`src/rtl/lcd_spi_pkg.sv`:
```
// Shared opcodes, decoder state encoding and panel defaults for the LCD SPI receiver.
package lcd_spi_pkg;

    localparam int unsigned COORD_W   = 9;
    localparam int unsigned LCD_W_DEF = 240;
    localparam int unsigned LCD_H_DEF = 320;

    localparam logic [7:0] OP_CASET = 8'h2A;
    localparam logic [7:0] OP_RASET = 8'h2B;
    localparam logic [7:0] OP_RAMWR = 8'h2C;

    typedef enum logic [2:0] {
        ST_CMD,
        ST_CASET,
        ST_RASET,
        ST_RAMWR_HI,
        ST_RAMWR_LO,
        ST_SKIP
    } state_e;

    // End coordinates past the panel edge saturate to the last valid pixel.
    function automatic logic [COORD_W-1:0] clamp_end(input logic [15:0] v, input int unsigned lim);
        if (v >= 16'(lim)) begin
            return COORD_W'(lim - 1);
        end
        return v[COORD_W-1:0];
    endfunction

endpackage

```
`src/rtl/lcd_spi_deser.sv`:
```
// Synchronizes the async SPI pins into the system clock domain and assembles MSB-first bytes.
module lcd_spi_deser #(
    parameter int unsigned SYNC_STAGES = 2
) (
    input  logic       clk,
    input  logic       rst,
    input  logic       sclk,
    input  logic       mosi,
    input  logic       cs,
    input  logic       dc,
    output logic       byte_valid,
    output logic [7:0] byte_data,
    output logic       byte_dc,
    output logic       abort
);

    // Bit lanes of each synchronizer stage: {dc, cs, mosi, sclk}; idle is cs high, sclk low.
    localparam logic [3:0] SYNC_IDLE = 4'b0100;

    logic [3:0] sync_q [SYNC_STAGES];
    logic [3:0] sync_d [SYNC_STAGES];
    logic [3:0] pins_s;
    logic       sclk_prev_q, sclk_prev_d;
    logic       cs_prev_q, cs_prev_d;
    logic [6:0] shift_q, shift_d;
    logic [2:0] cnt_q, cnt_d;
    logic       byte_valid_q, byte_valid_d;
    logic [7:0] byte_data_q, byte_data_d;
    logic       byte_dc_q, byte_dc_d;
    logic       abort_q, abort_d;
    logic       sclk_rise, cs_rise;

    always_comb begin
        sync_d[0] = {dc, cs, mosi, sclk};
        for (int i = 1; i < int'(SYNC_STAGES); i++) begin
            sync_d[i] = sync_q[i-1];
        end
        pins_s       = sync_q[SYNC_STAGES-1];
        sclk_rise    = pins_s[0] & ~sclk_prev_q;
        cs_rise      = pins_s[2] & ~cs_prev_q;
        sclk_prev_d  = pins_s[0];
        cs_prev_d    = pins_s[2];
        shift_d      = shift_q;
        cnt_d        = cnt_q;
        byte_valid_d = 1'b0;
        byte_data_d  = byte_data_q;
        byte_dc_d    = byte_dc_q;
        abort_d      = 1'b0;
        if (cs_rise) begin
            abort_d = (cnt_q != 3'd0);
            cnt_d   = 3'd0;
        end else if (!pins_s[2] && sclk_rise) begin
            shift_d = {shift_q[5:0], pins_s[1]};
            cnt_d   = cnt_q + 3'd1;
            if (cnt_q == 3'd7) begin
                byte_valid_d = 1'b1;
                byte_data_d  = {shift_q, pins_s[1]};
                byte_dc_d    = pins_s[3];
            end
        end
    end

    always_ff @(posedge clk) begin
        if (rst) begin
            for (int i = 0; i < int'(SYNC_STAGES); i++) begin
                sync_q[i] <= SYNC_IDLE;
            end
            sclk_prev_q  <= 1'b0;
            cs_prev_q    <= 1'b1;
            shift_q      <= '0;
            cnt_q        <= '0;
            byte_valid_q <= 1'b0;
            byte_data_q  <= '0;
            byte_dc_q    <= 1'b0;
            abort_q      <= 1'b0;
        end else begin
            for (int i = 0; i < int'(SYNC_STAGES); i++) begin
                sync_q[i] <= sync_d[i];
            end
            sclk_prev_q  <= sclk_prev_d;
            cs_prev_q    <= cs_prev_d;
            shift_q      <= shift_d;
            cnt_q        <= cnt_d;
            byte_valid_q <= byte_valid_d;
            byte_data_q  <= byte_data_d;
            byte_dc_q    <= byte_dc_d;
            abort_q      <= abort_d;
        end
    end

    assign byte_valid = byte_valid_q;
    assign byte_data  = byte_data_q;
    assign byte_dc    = byte_dc_q;
    assign abort      = abort_q;

endmodule

```
`src/rtl/lcd_spi_rx.sv`:
```
// LCD SPI receiver: decodes CASET/RASET/RAMWR into windowed pixel writes.
// Define LCD_SPI_RX_CHECKSUM_EN to enable the per-frame pixel checksum on frame_sum.
module lcd_spi_rx
    import lcd_spi_pkg::*;
#(
    parameter int unsigned SYNC_STAGES = 2,
    parameter int unsigned LCD_W       = LCD_W_DEF,
    parameter int unsigned LCD_H       = LCD_H_DEF
) (
    input  logic        sys_clk_50MHz,
    input  logic        sys_rst,
    input  logic        spi_sclk,
    input  logic        spi_mosi,
    input  logic        spi_cs,
    input  logic        spi_dc,
    output logic        cmd_valid,
    output logic [7:0]  cmd_byte,
    output logic        pix_valid,
    output logic [8:0]  pix_x,
    output logic [8:0]  pix_y,
    output logic [15:0] pix_rgb,
    output logic        frame_done,
    output logic        rx_err,
    output logic [15:0] frame_sum
);

    logic               byte_valid;
    logic [7:0]         byte_data;
    logic               byte_dc;
    logic               abort;

    state_e             state_q, state_d;
    logic [1:0]         idx_q, idx_d;
    logic [COORD_W-1:0] start_q, start_d;
    logic [7:0]         endh_q, endh_d;
    logic [COORD_W-1:0] xs_q, xs_d, xe_q, xe_d, ys_q, ys_d, ye_q, ye_d;
    logic [COORD_W-1:0] x_q, x_d, y_q, y_d;
    logic [7:0]         hi_q, hi_d;
    logic               cmd_valid_q, cmd_valid_d;
    logic [7:0]         cmd_byte_q, cmd_byte_d;
    logic               pix_valid_q, pix_valid_d;
    logic [COORD_W-1:0] pix_x_q, pix_x_d, pix_y_q, pix_y_d;
    logic [15:0]        pix_rgb_q, pix_rgb_d;
    logic               frame_done_q, frame_done_d;
    logic               rx_err_q, rx_err_d;
    logic [COORD_W-1:0] end_c, start_c;

    lcd_spi_deser #(.SYNC_STAGES(SYNC_STAGES)) u_deser (
        .clk        (sys_clk_50MHz),
        .rst        (sys_rst),
        .sclk       (spi_sclk),
        .mosi       (spi_mosi),
        .cs         (spi_cs),
        .dc         (spi_dc),
        .byte_valid (byte_valid),
        .byte_data  (byte_data),
        .byte_dc    (byte_dc),
        .abort      (abort)
    );

    // Command/parameter decoder; commands preempt any state, data bytes follow the state.
    always_comb begin
        state_d      = state_q;
        idx_d        = idx_q;
        start_d      = start_q;
        endh_d       = endh_q;
        xs_d         = xs_q;
        xe_d         = xe_q;
        ys_d         = ys_q;
        ye_d         = ye_q;
        x_d          = x_q;
        y_d          = y_q;
        hi_d         = hi_q;
        cmd_valid_d  = 1'b0;
        cmd_byte_d   = cmd_byte_q;
        pix_valid_d  = 1'b0;
        pix_x_d      = pix_x_q;
        pix_y_d      = pix_y_q;
        pix_rgb_d    = pix_rgb_q;
        frame_done_d = 1'b0;
        rx_err_d     = abort;
        end_c        = '0;
        start_c      = '0;
        if (byte_valid && !byte_dc) begin
            cmd_valid_d = 1'b1;
            cmd_byte_d  = byte_data;
            idx_d       = 2'd0;
            case (byte_data)
                OP_CASET: state_d = ST_CASET;
                OP_RASET: state_d = ST_RASET;
                OP_RAMWR: begin
                    state_d = ST_RAMWR_HI;
                    x_d     = xs_q;
                    y_d     = ys_q;
                end
                default:  state_d = ST_SKIP;
            endcase
        end else if (byte_valid) begin
            case (state_q)
                ST_CASET, ST_RASET: begin
                    idx_d = idx_q + 2'd1;
                    case (idx_q)
                        2'd0:    start_d[COORD_W-1] = byte_data[0];
                        2'd1:    start_d[7:0] = byte_data;
                        2'd2:    endh_d = byte_data;
                        default: begin
                            end_c   = clamp_end({endh_q, byte_data},
                                                (state_q == ST_CASET) ? LCD_W : LCD_H);
                            start_c = (start_q > end_c) ? end_c : start_q;
                            if (state_q == ST_CASET) begin
                                xs_d = start_c;
                                xe_d = end_c;
                            end else begin
                                ys_d = start_c;
                                ye_d = end_c;
                            end
                            state_d = ST_CMD;
                        end
                    endcase
                end
                ST_RAMWR_HI: begin
                    hi_d    = byte_data;
                    state_d = ST_RAMWR_LO;
                end
                ST_RAMWR_LO: begin
                    pix_valid_d = 1'b1;
                    pix_x_d     = x_q;
                    pix_y_d     = y_q;
                    pix_rgb_d   = {hi_q, byte_data};
                    state_d     = ST_RAMWR_HI;
                    if (x_q == xe_q) begin
                        x_d = xs_q;
                        if (y_q == ye_q) begin
                            y_d          = ys_q;
                            frame_done_d = 1'b1;
                        end else begin
                            y_d = y_q + COORD_W'(1);
                        end
                    end else begin
                        x_d = x_q + COORD_W'(1);
                    end
                end
                default: ;
            endcase
        end
    end

    always_ff @(posedge sys_clk_50MHz) begin
        if (sys_rst) begin
            state_q      <= ST_CMD;
            idx_q        <= '0;
            start_q      <= '0;
            endh_q       <= '0;
            xs_q         <= '0;
            xe_q         <= COORD_W'(LCD_W - 1);
            ys_q         <= '0;
            ye_q         <= COORD_W'(LCD_H - 1);
            x_q          <= '0;
            y_q          <= '0;
            hi_q         <= '0;
            cmd_valid_q  <= 1'b0;
            cmd_byte_q   <= '0;
            pix_valid_q  <= 1'b0;
            pix_x_q      <= '0;
            pix_y_q      <= '0;
            pix_rgb_q    <= '0;
            frame_done_q <= 1'b0;
            rx_err_q     <= 1'b0;
        end else begin
            state_q      <= state_d;
            idx_q        <= idx_d;
            start_q      <= start_d;
            endh_q       <= endh_d;
            xs_q         <= xs_d;
            xe_q         <= xe_d;
            ys_q         <= ys_d;
            ye_q         <= ye_d;
            x_q          <= x_d;
            y_q          <= y_d;
            hi_q         <= hi_d;
            cmd_valid_q  <= cmd_valid_d;
            cmd_byte_q   <= cmd_byte_d;
            pix_valid_q  <= pix_valid_d;
            pix_x_q      <= pix_x_d;
            pix_y_q      <= pix_y_d;
            pix_rgb_q    <= pix_rgb_d;
            frame_done_q <= frame_done_d;
            rx_err_q     <= rx_err_d;
        end
    end

`ifdef LCD_SPI_RX_CHECKSUM_EN
    logic [15:0] acc_q, acc_d;
    logic [15:0] frame_sum_q, frame_sum_d;

    // Running sum restarts on each RAMWR and after the last pixel of a window.
    always_comb begin
        acc_d       = acc_q;
        frame_sum_d = frame_sum_q;
        if (pix_valid_d && frame_done_d) begin
            frame_sum_d = acc_q + pix_rgb_d;
            acc_d       = '0;
        end else if (pix_valid_d) begin
            acc_d = acc_q + pix_rgb_d;
        end else if (cmd_valid_d && cmd_byte_d == OP_RAMWR) begin
            acc_d = '0;
        end
    end

    always_ff @(posedge sys_clk_50MHz) begin
        if (sys_rst) begin
            acc_q       <= '0;
            frame_sum_q <= '0;
        end else begin
            acc_q       <= acc_d;
            frame_sum_q <= frame_sum_d;
        end
    end

    assign frame_sum = frame_sum_q;
`else
    assign frame_sum = '0;
`endif

    assign cmd_valid  = cmd_valid_q;
    assign cmd_byte   = cmd_byte_q;
    assign pix_valid  = pix_valid_q;
    assign pix_x      = pix_x_q;
    assign pix_y      = pix_y_q;
    assign pix_rgb    = pix_rgb_q;
    assign frame_done = frame_done_q;
    assign rx_err     = rx_err_q;

endmodule

```
`config.mk`:
```
export PLATFORM = asap7
export DESIGN_NAME = lcd_spi_rx
export DESIGN_NICKNAME = d
export VERILOG_FILES = /design/src/rtl/lcd_spi_pkg.sv /design/src/rtl/lcd_spi_deser.sv /design/src/rtl/lcd_spi_rx.sv
export SDC_FILE = /design/constraint.sdc
export NUM_CORES = 1
export LEC_CHECK = 0
export BUFFER_PORTS_ARGS = -buffer_cell BUFx2_ASAP7_75t_R
export CORE_ASPECT_RATIO = 1.1
export CORE_MARGIN = 2
export CORE_UTILIZATION = 56
export CORNER = WC
export CTS_CLUSTER_DIAMETER = 10
export DETAILED_ROUTE_END_ITERATION = 10
export PLACE_DENSITY = 0.77
export REMOVE_ABC_BUFFERS = 1
export SYNTH_ARGS = -nofsm -noshare
export SYNTH_HDL_FRONTEND = slang
export SYNTH_SLANG_ARGS = --single-unit
export TNS_END_PERCENT = 100
```
`constraint.sdc`:
```
# times in ps, capacitances in fF
create_clock -name sys_clk_50MHz -period 1450 [get_ports sys_clk_50MHz]
set_input_delay 72.5 -clock sys_clk_50MHz [delete_from_list [all_inputs] [get_ports sys_clk_50MHz]]
set_output_delay 72.5 -clock sys_clk_50MHz [all_outputs]
set_load 5 [all_outputs]
```
Yosys cells after proc, flatten, opt, wreduce, memory -nomap -nowiden --
Memories as Yosys holds them, arrays and structs flattened. Index checks and enable logic that the tools add are counted.
Storage, ports and cells: bits in registers 153, bits in latches 0, memory bits (writable) 8, memory bits (read-only) 0, input bits 6, logic and storage cells 133, memories 1
Memories:
- u_deser.sync_q | depth 2, bits a word 4, rd ports 2, clocked after Yosys merged registers in 0, write ports 2, RTL line lcd_spi_deser.sv:20 | logic [3:0] sync_q [SYNC_STAGES];
Operators by class: add/subtract/negate cells 5, multiply operators 0, divide/modulo/power cells 0, magnitude comparators 2, equality and inequality tests 14, shift operators 0, muxes and demuxes 38, bitwise logic cells 14, reductions and logical operators 31
Operator list (count):
- $mux W9 | 19
- $eq A8 B6 Y1 const B | 3
- $add A9 B1 Y9 const B | 2
- $eq A9 B9 Y1 | 2
- $pmux W3 S3 | 2
- $ge A16 B9 Y1 | 1
- $reduce_and A4 Y1 | 4
- $reduce_and A3 Y1 | 5
- $mux W1 | 12
- $not A1 Y1 | 10
- $reduce_and A5 Y1 | 2
- $gt A9 B9 Y1 | 1
- $mux W3 | 3
- $reduce_or A3 Y1 | 3
- $sub A9 B1 Y9 const B | 1
- $mux W4 | 2
- $reduce_or A2 Y1 | 4
- $eq A3 B2 Y1 const B | 2
- $eq A3 B3 Y1 const B | 2
- $reduce_bool A2 Y1 | 3
- $reduce_or A5 Y1 | 1
- $reduce_and A2 Y1 | 2
- $reduce_bool A4 Y1 | 1
- $add A3 B1 Y3 const B | 1
- 12 further kinds | 16

Depth between registers and ports, before layout --
Gate-level depths: netlist (run 1).
depth in word-level cells 15, mapped depth 13, gate-level depth less buffers 9

Modules after synthesis --
A second synthesis (run 1) with hierarchy kept.
Second synthesis, totals: cell total of the unflattened synthesis 994, area, all modules 123.026 um^2
By module, submodules not included:
- lcd_spi_rx | instances 1, cells each 879, area an instance 105.326 um^2, sequential area each 37.908 um^2
- lcd_spi_deser | instances 1, cells each 115, area an instance 17.700 um^2, sequential area each 9.040 um^2

Worst setup path before layout (run 1) --
Ideal clock, no wire load.
path type flip-flop to flip-flop, from register u_deser.byte_data_q[7] (netlist: u_deser.byte_data[7]), to register xs_q[1], arrival 630.7 ps, required time 1420.6 ps, path slack 789.9 ps, stages on the path, launching flop included 13, buffers on the path 3, clock period less this slack 660.1 ps, cells stage by stage DFFHQNx1 BUFx6f OR4x1 OR4x1 OA211x2 BUFx6f NOR2x1 OA31x2 AND4x2 OAI21x1 NAND2x2 BUFx6f AO221x2
Between the ends: cells in the longest elaborated chain, start to end 13
RTL lines:
- start, declared | RTL line lcd_spi_deser.sv:28 | logic [7:0] byte_data_q, byte_data_d;
- start signal, assigned | RTL line lcd_spi_deser.sv:85 | byte_data_q <= byte_data_d;
- $ge A16 B9 Y1 | RTL line lcd_spi_pkg.sv:23 | if (v >= 16'(lim)) begin
- $mux W1 | RTL line lcd_spi_pkg.sv:23
- $mux W1 | RTL line lcd_spi_rx.sv:102 | case (idx_q)
- $mux W1 | RTL line lcd_spi_rx.sv:99 | case (state_q)
- $mux W1 | RTL line lcd_spi_rx.sv:98 | end else if (byte_valid) begin
- $mux W1 | RTL line lcd_spi_rx.sv:84 | if (byte_valid && !byte_dc) begin
- $mux W9 * | RTL line lcd_spi_pkg.sv:26 | return v[COORD_W-1:0];
- $mux W9 * | RTL line lcd_spi_rx.sv:102
- $mux W9 * | RTL line lcd_spi_rx.sv:99
- $mux W9 * | RTL line lcd_spi_rx.sv:98
- $mux W9 * | RTL line lcd_spi_rx.sv:84
- $gt A9 B9 Y1 | RTL line lcd_spi_rx.sv:109 | start_c = (start_q > end_c) ? end_c : start_q;
- $mux W9 * | RTL line lcd_spi_rx.sv:109
- end signal, assigned | RTL line lcd_spi_rx.sv:174 | xs_q <= xs_d;
- end, declared | RTL line lcd_spi_rx.sv:36 | logic [COORD_W-1:0] xs_q, xs_d, xe_q, xe_d, ys_q, ys_d, ye_q, ye_d;
Every way passes the cells marked *; elsewhere a longest branch is shown, timed or not. The select of a mux whose other input is x is not followed. A chain may end at the register's enable or synchronous reset.

Worst setup path after layout (run 1) --
from register u_deser.byte_data_q[7] (netlist: u_deser.byte_data[7]), to register xs_q[3]
The elaborated chain is that of the path after synthesis.

==> flow_summary.json, run 1 <==
{
  "final_cell_mix": "161 x DFFHQNx1, 112 x NAND2x1, 105 x INVx1",
  "syn_inst": 996,
  "io_pins": 68,
  "drive_above_1_share_pct": 34.2,
  "yosys_most_used_dff": "DFFHQNx1",
  "m4_wirelength_um": 171,
  "diodes": 0,
  "die_w_um": 18.1,
  "r2r_slack_ps": 664,
  "reg2reg_depth": 9,
  "tightest_slew_ps": 249,
  "crit_path_max_fanout": 17,
  "num_vias": 7700,
  "setup_ws_ps": 664,
  "clock_skew_ps": 9.14,
  "cp.arrival_ps": 886,
  "initial_core_util_pct": 57.7,
  "cts.clk_slew.worst_paths_ps": 26,
  "drc": 0,
  "die_area_um2": 353,
  "slew_viol_final": 0,
  "wl_um": 2140,
  "min_period_ps": 786,
  "ant_nets": 0,
  "hold_viol": 0,
  "clock_path_buffers": 2,
  "worstPathRequired_ps": 1550,
  "dr.pass1.iters": 4,
  "startpoint_type": "register",
  "finalNetCount": 928,
  "dp_hpwl_um": 1500,
  "multiInputGateArea_um2": 57.5,
  "ir_worst_vdd_mv": 0.796,
  "vias_per_cell": 7.35,
  "hp-start": "spi_cs",
  "cts_setup_buffers": 0,
  "async_reset_ff_share_pct": 0,
  "clk_latency_ps": 125,
  "finalCritPeriodShare_pct": 54.2,
  "fin_tns_setup_ps": 0,
  "track_usage_pct": 7.38,
  "status": "completed",
  "path_class": "reg2reg",
  "min_path_type": "in2reg",
  "seqCellArea_um2": 46.9,
  "powerDensity_mw_per_mm2": 1700,
  "htreeDepth": 4,
  "cap_violations": 0,
  "fill_cells": 1086,
  "row_count": 56,
  "area_delta_synth_final_pct": 1.26,
  "hold_depth": 3,
  "yosys_warnings": 1,
  "fin_area_um2": 124,
  "r2r_start": "u_deser.byte_data[7]",
  "portBuffers": 51,
  "r2r-end": "xs_q[3]",
  "grt_max_degree": 73,
  "layout_commonest_cell": "DFFHQNx1",
  "wl_per_cell_um": 2.05,
  "top_layer": "M5",
  "grt_pass1_wl_um": 3470,
  "end_kind": "register",
  "die_h_um": 19.5,
  "synth_cell_type_count": 42,
  "leakage_nw": 1770,
  "whs_ps": 6.97,
  "cts_root_buf": "BUFx4",
  "ys_ff_latch": 161,
  "core_area_um2": 212,
  "wl_m3_um": 1060,
  "pre_cts_slack_ps": 680,
  "fmax_mhz": 1270,
  "syn_area_um2": 123,
  "cts_sinks": 161,
  "slew_headroom_pct": 22.1,
  "grt_pass1_vias": 6892,
  "grt_overflow": 0,
  "cts_tree": "done",
  "holdPathEnd": "u_deser.sync_q[0][2]",
  "wl_m2_um": 844,
  "drt_iter0_markers": 222,
  "setup_viol": 0,
  "place_area_um2": 117,
  "cts_resized": 0,
  "cts_buffers": 17,
  "place_congestion": 0.578,
  "rsz0062_at_grt": "false",
  "ys_seq_area_share_pct": 38.3,
  "syn_avg_cell_area_um2": 0.123
}
-- per-stage QoR --
stage / power (mW) / utilization [%] / cells
after floorplan: 0.111 / - / 839
after global placement: 0.113 / 55.2 / 1007
after detailed placement: 0.113 / 55.2 / 1007
after CTS: 0.212 / 58.5 / 1047
after global routing: 0.216 / 58.5 / 1047
final: 0.211 / 58.5 / 1047
-- how the worst max path moves through the flow --
stage,end,slack (ps),from,cells past startpoint
floorplan,xs_q[1],734,u_deser.byte_data[6],9
global placement,xs_q[2],684,u_deser.byte_data[7],9
finish,xs_q[3],664,u_deser.byte_data[7],9
CTS,xs_q[3],677,u_deser.byte_data[7],9
global route,xs_q[3],644,u_deser.byte_data[7],9
detailed placement,ys_q[5],680,u_deser.byte_data[7],9
-- state kept, by name (all words and copies together), names as in the netlist, 2 cells and up --
name / cells
u_deser.cnt_q: 3
u_deser.sync_q: 8
pix_x: 9
idx_q: 2
pix_y: 9
ys_q: 9
cmd_byte: 8
xe_q: 9
u_deser.byte_data: 8
start_q: 9
hi_q: 8
pix_rgb: 16
y_q: 9
u_deser.shift_q: 7
x_q: 9
state_q: 3
endh_q: 8
xs_q: 9
ye_q: 9
-- cells in the mapped netlist, types with 11 or more instances --
cell type    n  share of area [%]
XOR2x2      19                2.5
DFFHQNx1   161                 38
OAI21x1     16                1.5
OA21x2      26                2.2
AND3x1      15                1.1
NOR2x1      40                2.9
AO21x1      44                3.1
BUFx2      156                9.3
OR2x2       18                1.3
OR3x1       44                3.1
NAND2x1    112                8.0
AND2x2      41                2.9
OR4x1       13                1.1
INVx1      106                3.8
AND4x1      11               0.92
OA211x2     91                8.7
-- cells by family (layout without fill, tap and decap cells) --
family	count (synthesis)	after routing	synth area share, %
compound gates	221	221	20.8
xor+xnor	23	23	3.02
fa+ha+maj	3	3	0.321
buf+inv	278	202	14.8
flops	161	161	38.3
other cells	1	16	0.0357
simple gates	309	309	22.8
-- critical path, cell delays in order, from the launching register on --
cell and delay (ps):
DFFHQNx1 119, OR4x1 68, OR4x1 69, OA211x2 102
NOR2x1 61, OA31x2 66, AND4x2 56, OAI21x1 67
NAND2x2 77, AO221x2 71
-- cell type report --
class                           instances  area share (%)
Multi-Input combinational cell        556            46.3
Clock buffer                           22            3.92
Sequential cell                       161            37.8
Inverter                              106            3.77
Tap cell                              112            2.63
Timing Repair Buffer                   64            3.82
Clock inverter                         10            1.15
Tie cell                               16           0.564
-- timing repair --
item                                    CTS  global route
endpoints found under the setup margin    0             0
hold endpoints to repair                  5             0
hold buffers                              8             0
-- power breakdown --
part	total (mW)	internal, mW	leakage, nW	switching, mW
Combinational	0.00516	0.000788	1230	0.00314
Sequential	0.104	0.104	419	0.000192
Clock	0.102	0.0591	119	0.0423
Total	0.211	0.164	1770	0.0456
-- layer usage --
| metal | track usage (%) | vias to the layer above |
|---|---|---|
| M7 | 0 | - |
| M6 | 0 | 0 |
| M5 | 2.13 | 0 |
| M4 | 1.94 | 75 |
| M3 | 14.9 | 421 |
| M2 | 16.9 | 4147 |
| M1 | - | 3057 |
Note: power is estimated with default switching activity, not from simulation.
==> run 2, diff against run 1 <==
ABC_AREA = 1   (was default)
clock period = 772 ps   (was 1450 ps; I/O delays follow)
==> run 2 against run 1 <==
  * Largest power group unchanged
  * Worst hold slack better by 0.94 ps
  * Synthesized cell count down 1.3%
  * Cell area up 2.6%
  * Critical path type unchanged
  * Global-route usage about the same
  * Highest routed layer unchanged
  * Fmax up 13%
  * Clock power up 78%
  * Critical endpoint is now xs_q[6]
  * Routed wire length down 0.42%
==> flow_summary.json, run 2 <==
{
  "status": "completed",
  "cts_sinks": 161,
  "startpoint_type": "register",
  "fin_area_um2": 127,
  "track_usage_pct": 7.39,
  "clock_path_buffers": 2,
  "cts_tree": "done",
  "ir_worst_vdd_mv": 1.42,
  "die_h_um": 19.6,
  "rsz0062_at_grt": "false",
  "dp_hpwl_um": 1550,
  "dr.pass1.iters": 3,
  "combPwrFrac_pct": 3.0,
  "grt_max_degree": 80,
  "fmax_mhz": 1440,
  "hold_viol": 0,
  "p_seq_share_pct": 50.4,
  "m4_wirelength_um": 135,
  "synth_cell_type_count": 42,
  "drive_above_1_share_pct": 30.6,
  "yosys_most_used_dff": "DFFHQNx1",
  "syn_area_um2": 124,
  "grt_overflow": 0,
  "grt_pass1_wl_um": 3460,
  "vias_per_cell": 7.00,
  "io_pins": 68,
  "syn_avg_cell_area_um2": 0.126,
  "p_int_mw": 0.310,
  "clk_latency_ps": 124,
  "die_w_um": 18.2,
  "critPathTopFamily": "simple AND/OR/NAND/NOR gates",
  "synthTopCellsByCount": "161 x DFFHQNx1, 130 x BUFx2, 121 x INVx1, 111 x NAND2x1, 77 x OA211x2",
  "fill_cells": 1142,
  "largest_register_ffs": 16,
  "num_vias": 7534,
  "wl_per_cell_um": 1.98,
  "worstPathRequired_ps": 868,
  "top_layer": "M5",
  "async_reset_ff_share_pct": 0,
  "synthMostInstantiatedCell": "DFFHQNx1",
  "synth_top_area_share_pct": 38.0,
  "cts_resized": 0,
  "whs_ps": 7.91,
  "fin_tns_setup_ps": 0,
  "wl_m3_um": 1120,
  "crit_path_max_fanout": 8,
  "area_delta_synth_final_pct": 3.00,
  "place_congestion": 0.571,
  "cap_violations": 0,
  "place_area_um2": 121,
  "postCtsHoldBufs": 14,
  "clock_skew_ps": 8.32,
  "layout_commonest_cell": "DFFHQNx1",
  "die_area_um2": 356,
  "critPathBufInv": 2,
  "syn_inst": 983,
  "finalCritPeriodShare_pct": 89.9,
  "cts_setup_buffers": 0,
  "portBuffers": 51,
  "cts.clk_slew.worst_paths_ps": 24,
  "ys_ff_latch": 161,
  "slew_headroom_pct": 19.9,
  "leakage_nw": 1800,
  "cts_root_buf": "BUFx4",
  "ys_seq_area_share_pct": 38.0,
  "min_period_ps": 694,
  "diodes": 0,
  "setup_viol": 0,
  "yosys_warnings": 1,
  "end_kind": "register",
  "slowest_delay_ps": 138,
  "tightest_slew_ps": 256,
  "wl_m2_um": 833,
  "synth_top_cell_by_area": "DFFHQNx1",
  "p_sw_share_pct": 20.3,
  "synthTopCellsByArea": "DFFHQNx1 38%, NAND2x1 7.9%, BUFx2 7.7%",
  "wl_um": 2130,
  "cts_buffers": 17,
  "drt_iter0_markers": 159,
  "crit_slowest_cell": "DFFHQNx1",
  "ant_nets": 0,
  "htreeDepth": 4,
  "min_path_type": "in2reg",
  "path_cells": "INVx4 -> NAND2x2 -> NOR2x2 -> OAI21x1 -> BUFx2 -> AOI21x1 -> OAI21x1 -> AND2x4 -> NAND2x1 -> NOR2x2 -> AOI21x1 -> NAND3x1 -> NAND2x1 -> AOI21x1",
  "powerDensity_mw_per_mm2": 3070,
  "p_clk_share_pct": 46.6,
  "grt_pass1_vias": 6911,
  "row_count": 57,
  "drc": 0,
  "cp.arrival_ps": 791,
  "core_area_um2": 217,
  "cp_common_cell": "AOI21x1",
  "path_class": "reg2reg",
  "finalNetCount": 958,
  "p_sw_mw": 0.0796,
  "final_cell_mix": "161 x DFFHQNx1, 120 x INVx1, 111 x NAND2x1",
  "slew_viol_final": 0,
  "initial_core_util_pct": 57.0
}
==> run 2: cell count changes after synthesis, sizes merged, moves of 17 or more <==
cell / change
OAI21: +18
INV: +23
OR3: -41
NAND3: +19
AND4: -17
AOI21: +46
AND2: -20
BUF: -24
OR2: -18
==> run 2: logic make-up after synthesis <==
| kind of cell | share of synthesized area [%] |
|---|---|
| buf+inv | 14.4 |
| compound gates | 23.7 |
| simple gates | 20.3 |
| flops | 38.0 |
| xor+xnor | 3.66 |
| other cells | 0.0354 |
==> run 2: path summary, 6_finish.rpt <==
| kind | start | endpoint | slack [ps] | cells past startpoint |
|---|---|---|---|---|
| worst min register to register | u_deser.sync_q[0][1] | u_deser.sync_q[0][5] | 68 | 1 |
| worst min-delay path | sys_rst | u_deser.cnt_q[0] | 8 | 5 |
| worst max register to register | u_deser.byte_data[7] | xs_q[6] | 78 | 14 |
| worst max-delay path | u_deser.byte_data[7] | xs_q[6] | 78 | 14 |
==> run 2: tightest hold or removal path: stages <==
cell and delay [ps]:
BUFx2 19, BUFx2 42, AOI21x1 27, OAI21x1 14
AOI21x1 11
==> run 2: layer usage <==
layer / global-route usage, % / up-vias
M7: 0 / -
M6: 0 / 0
M5: 1.61 / 0
M4: 1.97 / 61
M3: 15.8 / 330
M2: 16.3 / 4121
M1: - / 3022
==> run 2: power by group through the flow <==
stage	Sequential (mW)	Clock, mW	Combinational (mW)
after floorplan	0.204	0	0.00834
after global placement	0.204	0	0.0106
after detailed placement	0.204	0	0.0107
after CTS	0.197	0.183	0.0117
after global routing	0.197	0.190	0.0123
final	0.197	0.182	0.0117
==> run 2: layout make-up <==
class / instances / area (µm²) / area share (%)
clock buffers: 25 / 5.12 / 4.02
tie cells: 16 / 0.700 / 0.550
multi-input cells: 544 / 58.8 / 46.2
flip-flops and latches: 161 / 46.9 / 36.9
inverters: 129 / 5.92 / 4.65
well taps: 114 / 3.32 / 2.61
repair buffers: 83 / 6.07 / 4.76
clock inverters: 5 / 0.423 / 0.332
==> run 2: per-stage QoR <==
step,cells,utilization (%),setup WS [ps],power (mW)
floorplan,850,-,51.5,0.212
global placement,1033,55.7,105,0.214
detailed placement,1033,55.7,87.8,0.214
CTS,1077,58.7,82.2,0.392
global route,1077,58.7,50.7,0.399
finish,1077,58.7,77.6,0.391
==> run 3, diff against run 2 <==
CORE_UTILIZATION = 40   (was 56)
GPL_TIMING_DRIVEN = 0   (was default)
PLACE_DENSITY = default   (was 0.77)
==> run 3 against run 2 <==
  * Critical path depth did not move
  * Worst setup slack lost 18 ps
  * Core utilization down 15 points
  * Largest cell class unchanged
  * Largest power group unchanged
  * Highest routed layer unchanged
==> flow_summary.json, run 3 (synthesized netlist as in run 2, its figures left out) <==
{
  "crit_path_max_fanout": 11,
  "die_area_um2": 466,
  "cp.arrival_ps": 826,
  "cts_buffers": 17,
  "grt_pass1_vias": 6714,
  "p_int_mw": 0.292,
  "grt_overflow": 0,
  "die_h_um": 22.4,
  "wl_um": 2210,
  "end_kind": "register",
  "final_util_pct": 43.2,
  "clock_skew_ps": 13.4,
  "critPathBufInv": 1,
  "hold_viol": 0,
  "setup_ws_ps": 59.2,
  "startpoint_type": "register",
  "p_sw_share_pct": 24.1,
  "vias_per_cell": 6.68,
  "hp-start": "sys_rst",
  "rsz0062_at_grt": "false",
  "cts_resized": 0,
  "num_vias": 7346,
  "path_cells": "INVx4 -> NAND3x2 -> AOI21x1 -> NOR2x2 -> NAND2x2 -> NOR2x2 -> NAND2x2 -> AND2x4 -> NAND2x1 -> NOR2x2 -> AOI21x1 -> NAND2x1 -> NAND2x1 -> AOI21x1",
  "area_delta_synth_final_pct": 5.57,
  "grt_pass1_wl_um": 3510,
  "critPathTopFamily": "simple AND/OR/NAND/NOR gates",
  "portBuffers": 51,
  "fmax_mhz": 1400,
  "finalCritPeriodShare_pct": 92.3,
  "dp_hpwl_um": 1610,
  "combPwrFrac_pct": 3.4,
  "r2r_slack_ps": 59,
  "path_class": "reg2reg",
  "setup_viol": 0,
  "slowest_delay_ps": 140,
  "cap_violations": 0,
  "finalNetCount": 959,
  "final_cell_mix": "161 x DFFHQNx1, 120 x INVx1, 111 x NAND2x1",
  "crit_slowest_cell": "DFFHQNx1",
  "leakage_nw": 1870,
  "wl_per_cell_um": 2.01,
  "grt_max_degree": 55,
  "diodes": 0,
  "row_count": 67,
  "pre_cts_slack_ps": -2.51,
  "initial_core_util_pct": 40.9,
  "largest_register_ffs": 16,
  "r2r_start": "state_q[0]",
  "ir_worst_vdd_mv": 2.22,
  "slew_headroom_pct": 18.7,
  "fill_cells": 1498,
  "tightest_slew_ps": 260,
  "io_pins": 68,
  "powerDensity_mw_per_mm2": 2970,
  "min_path_type": "in2reg",
  "dr.pass1.iters": 3,
  "ant_nets": 0,
  "layout_commonest_cell": "DFFHQNx1",
  "drive_above_1_share_pct": 30.8,
  "status": "completed",
  "drc": 0,
  "track_usage_pct": 5.79,
  "p_sw_mw": 0.0933,
  "slew_viol_final": 0,
  "die_w_um": 20.8,
  "p_clk_share_pct": 45.7,
  "cts_sinks": 161,
  "core_area_um2": 302,
  "cts_root_buf": "BUFx4",
  "htreeDepth": 4,
  "min_period_ps": 713,
  "cts_tree": "done",
  "clock_path_buffers": 2,
  "worstPathRequired_ps": 885,
  "startpoint": "state_q[0]",
  "drt_iter0_markers": 261,
  "cts.clk_slew.worst_paths_ps": 29,
  "power.total_mw": 0.387,
  "p_seq_share_pct": 50.9,
  "clk_latency_ps": 129,
  "place_congestion": 0.544
}
[run 3: cell count changes in the layout (fill, tap and decap cells not counted), sizes merged]
cell	change
CKINVDC	+5
BUF	-5
INV	+3
[run 3: through the flow]
step	cell area (µm²)	hold WS [ps]	TNS, ps	cells
after floorplan	112	29.9	0	850
after global placement	120	70.5	-20881	1035
after detailed placement	122	70.2	-4.57	1047
after CTS	130	15.2	0	1096
after global routing	130	10.1	0	1100
final	130	12.1	0	1100
[run 3: timing repair]
action	CTS	global route
setup endpoints to repair	16	0
setup buffers	2	0
hold buffers	15	0
hold endpoints to repair	16	0
[run 3: power groups by stage]
stage	clock network (mW)	registers, mW	logic [mW]
floorplan	0	0.204	0.00834
global placement	0	0.204	0.0107
detailed placement	0	0.204	0.0122
CTS	0.179	0.197	0.0132
global route	0.186	0.197	0.0139
finish	0.177	0.197	0.0132
[run 3: layout make-up]
cell class	count	area (µm²)	area share, %
Sequential cell	161	46.9	36.0
Inverter	129	5.92	4.54
Multi-Input combinational cell	544	58.8	45.1
Clock inverter	13	2.43	1.87
Tap cell	134	3.91	2.99
Clock buffer	19	3.88	2.97
Timing Repair Buffer	84	7.89	6.05
Tie cell	16	0.700	0.536
[run 3: layer usage]
layer / track usage, % / wire length (µm) / up-vias
M1: - / - / 3025
M2: 13.3 / 957 / 4056
M3: 11.8 / 1100 / 218
M4: 1.75 / 119 / 47
M5: 1.11 / 33 / 0
M6: 0 / 0 / 0
M7: 0 / 0 / -
[run 3: worst min-delay path: cells and delay by family]
family | cells | cell delay (ps)
AO/OA/AOI/OAI | 3 | 48
buffers and inverters | 3 | 77
[run 3: worst paths after layout]
check / end / cells after the start
worst min-delay path: u_deser.cnt_q[0] / 6
worst min register to register: rx_err / 1
worst max register to register: ys_q[0] / 14
worst max-delay path: ys_q[0] / 14
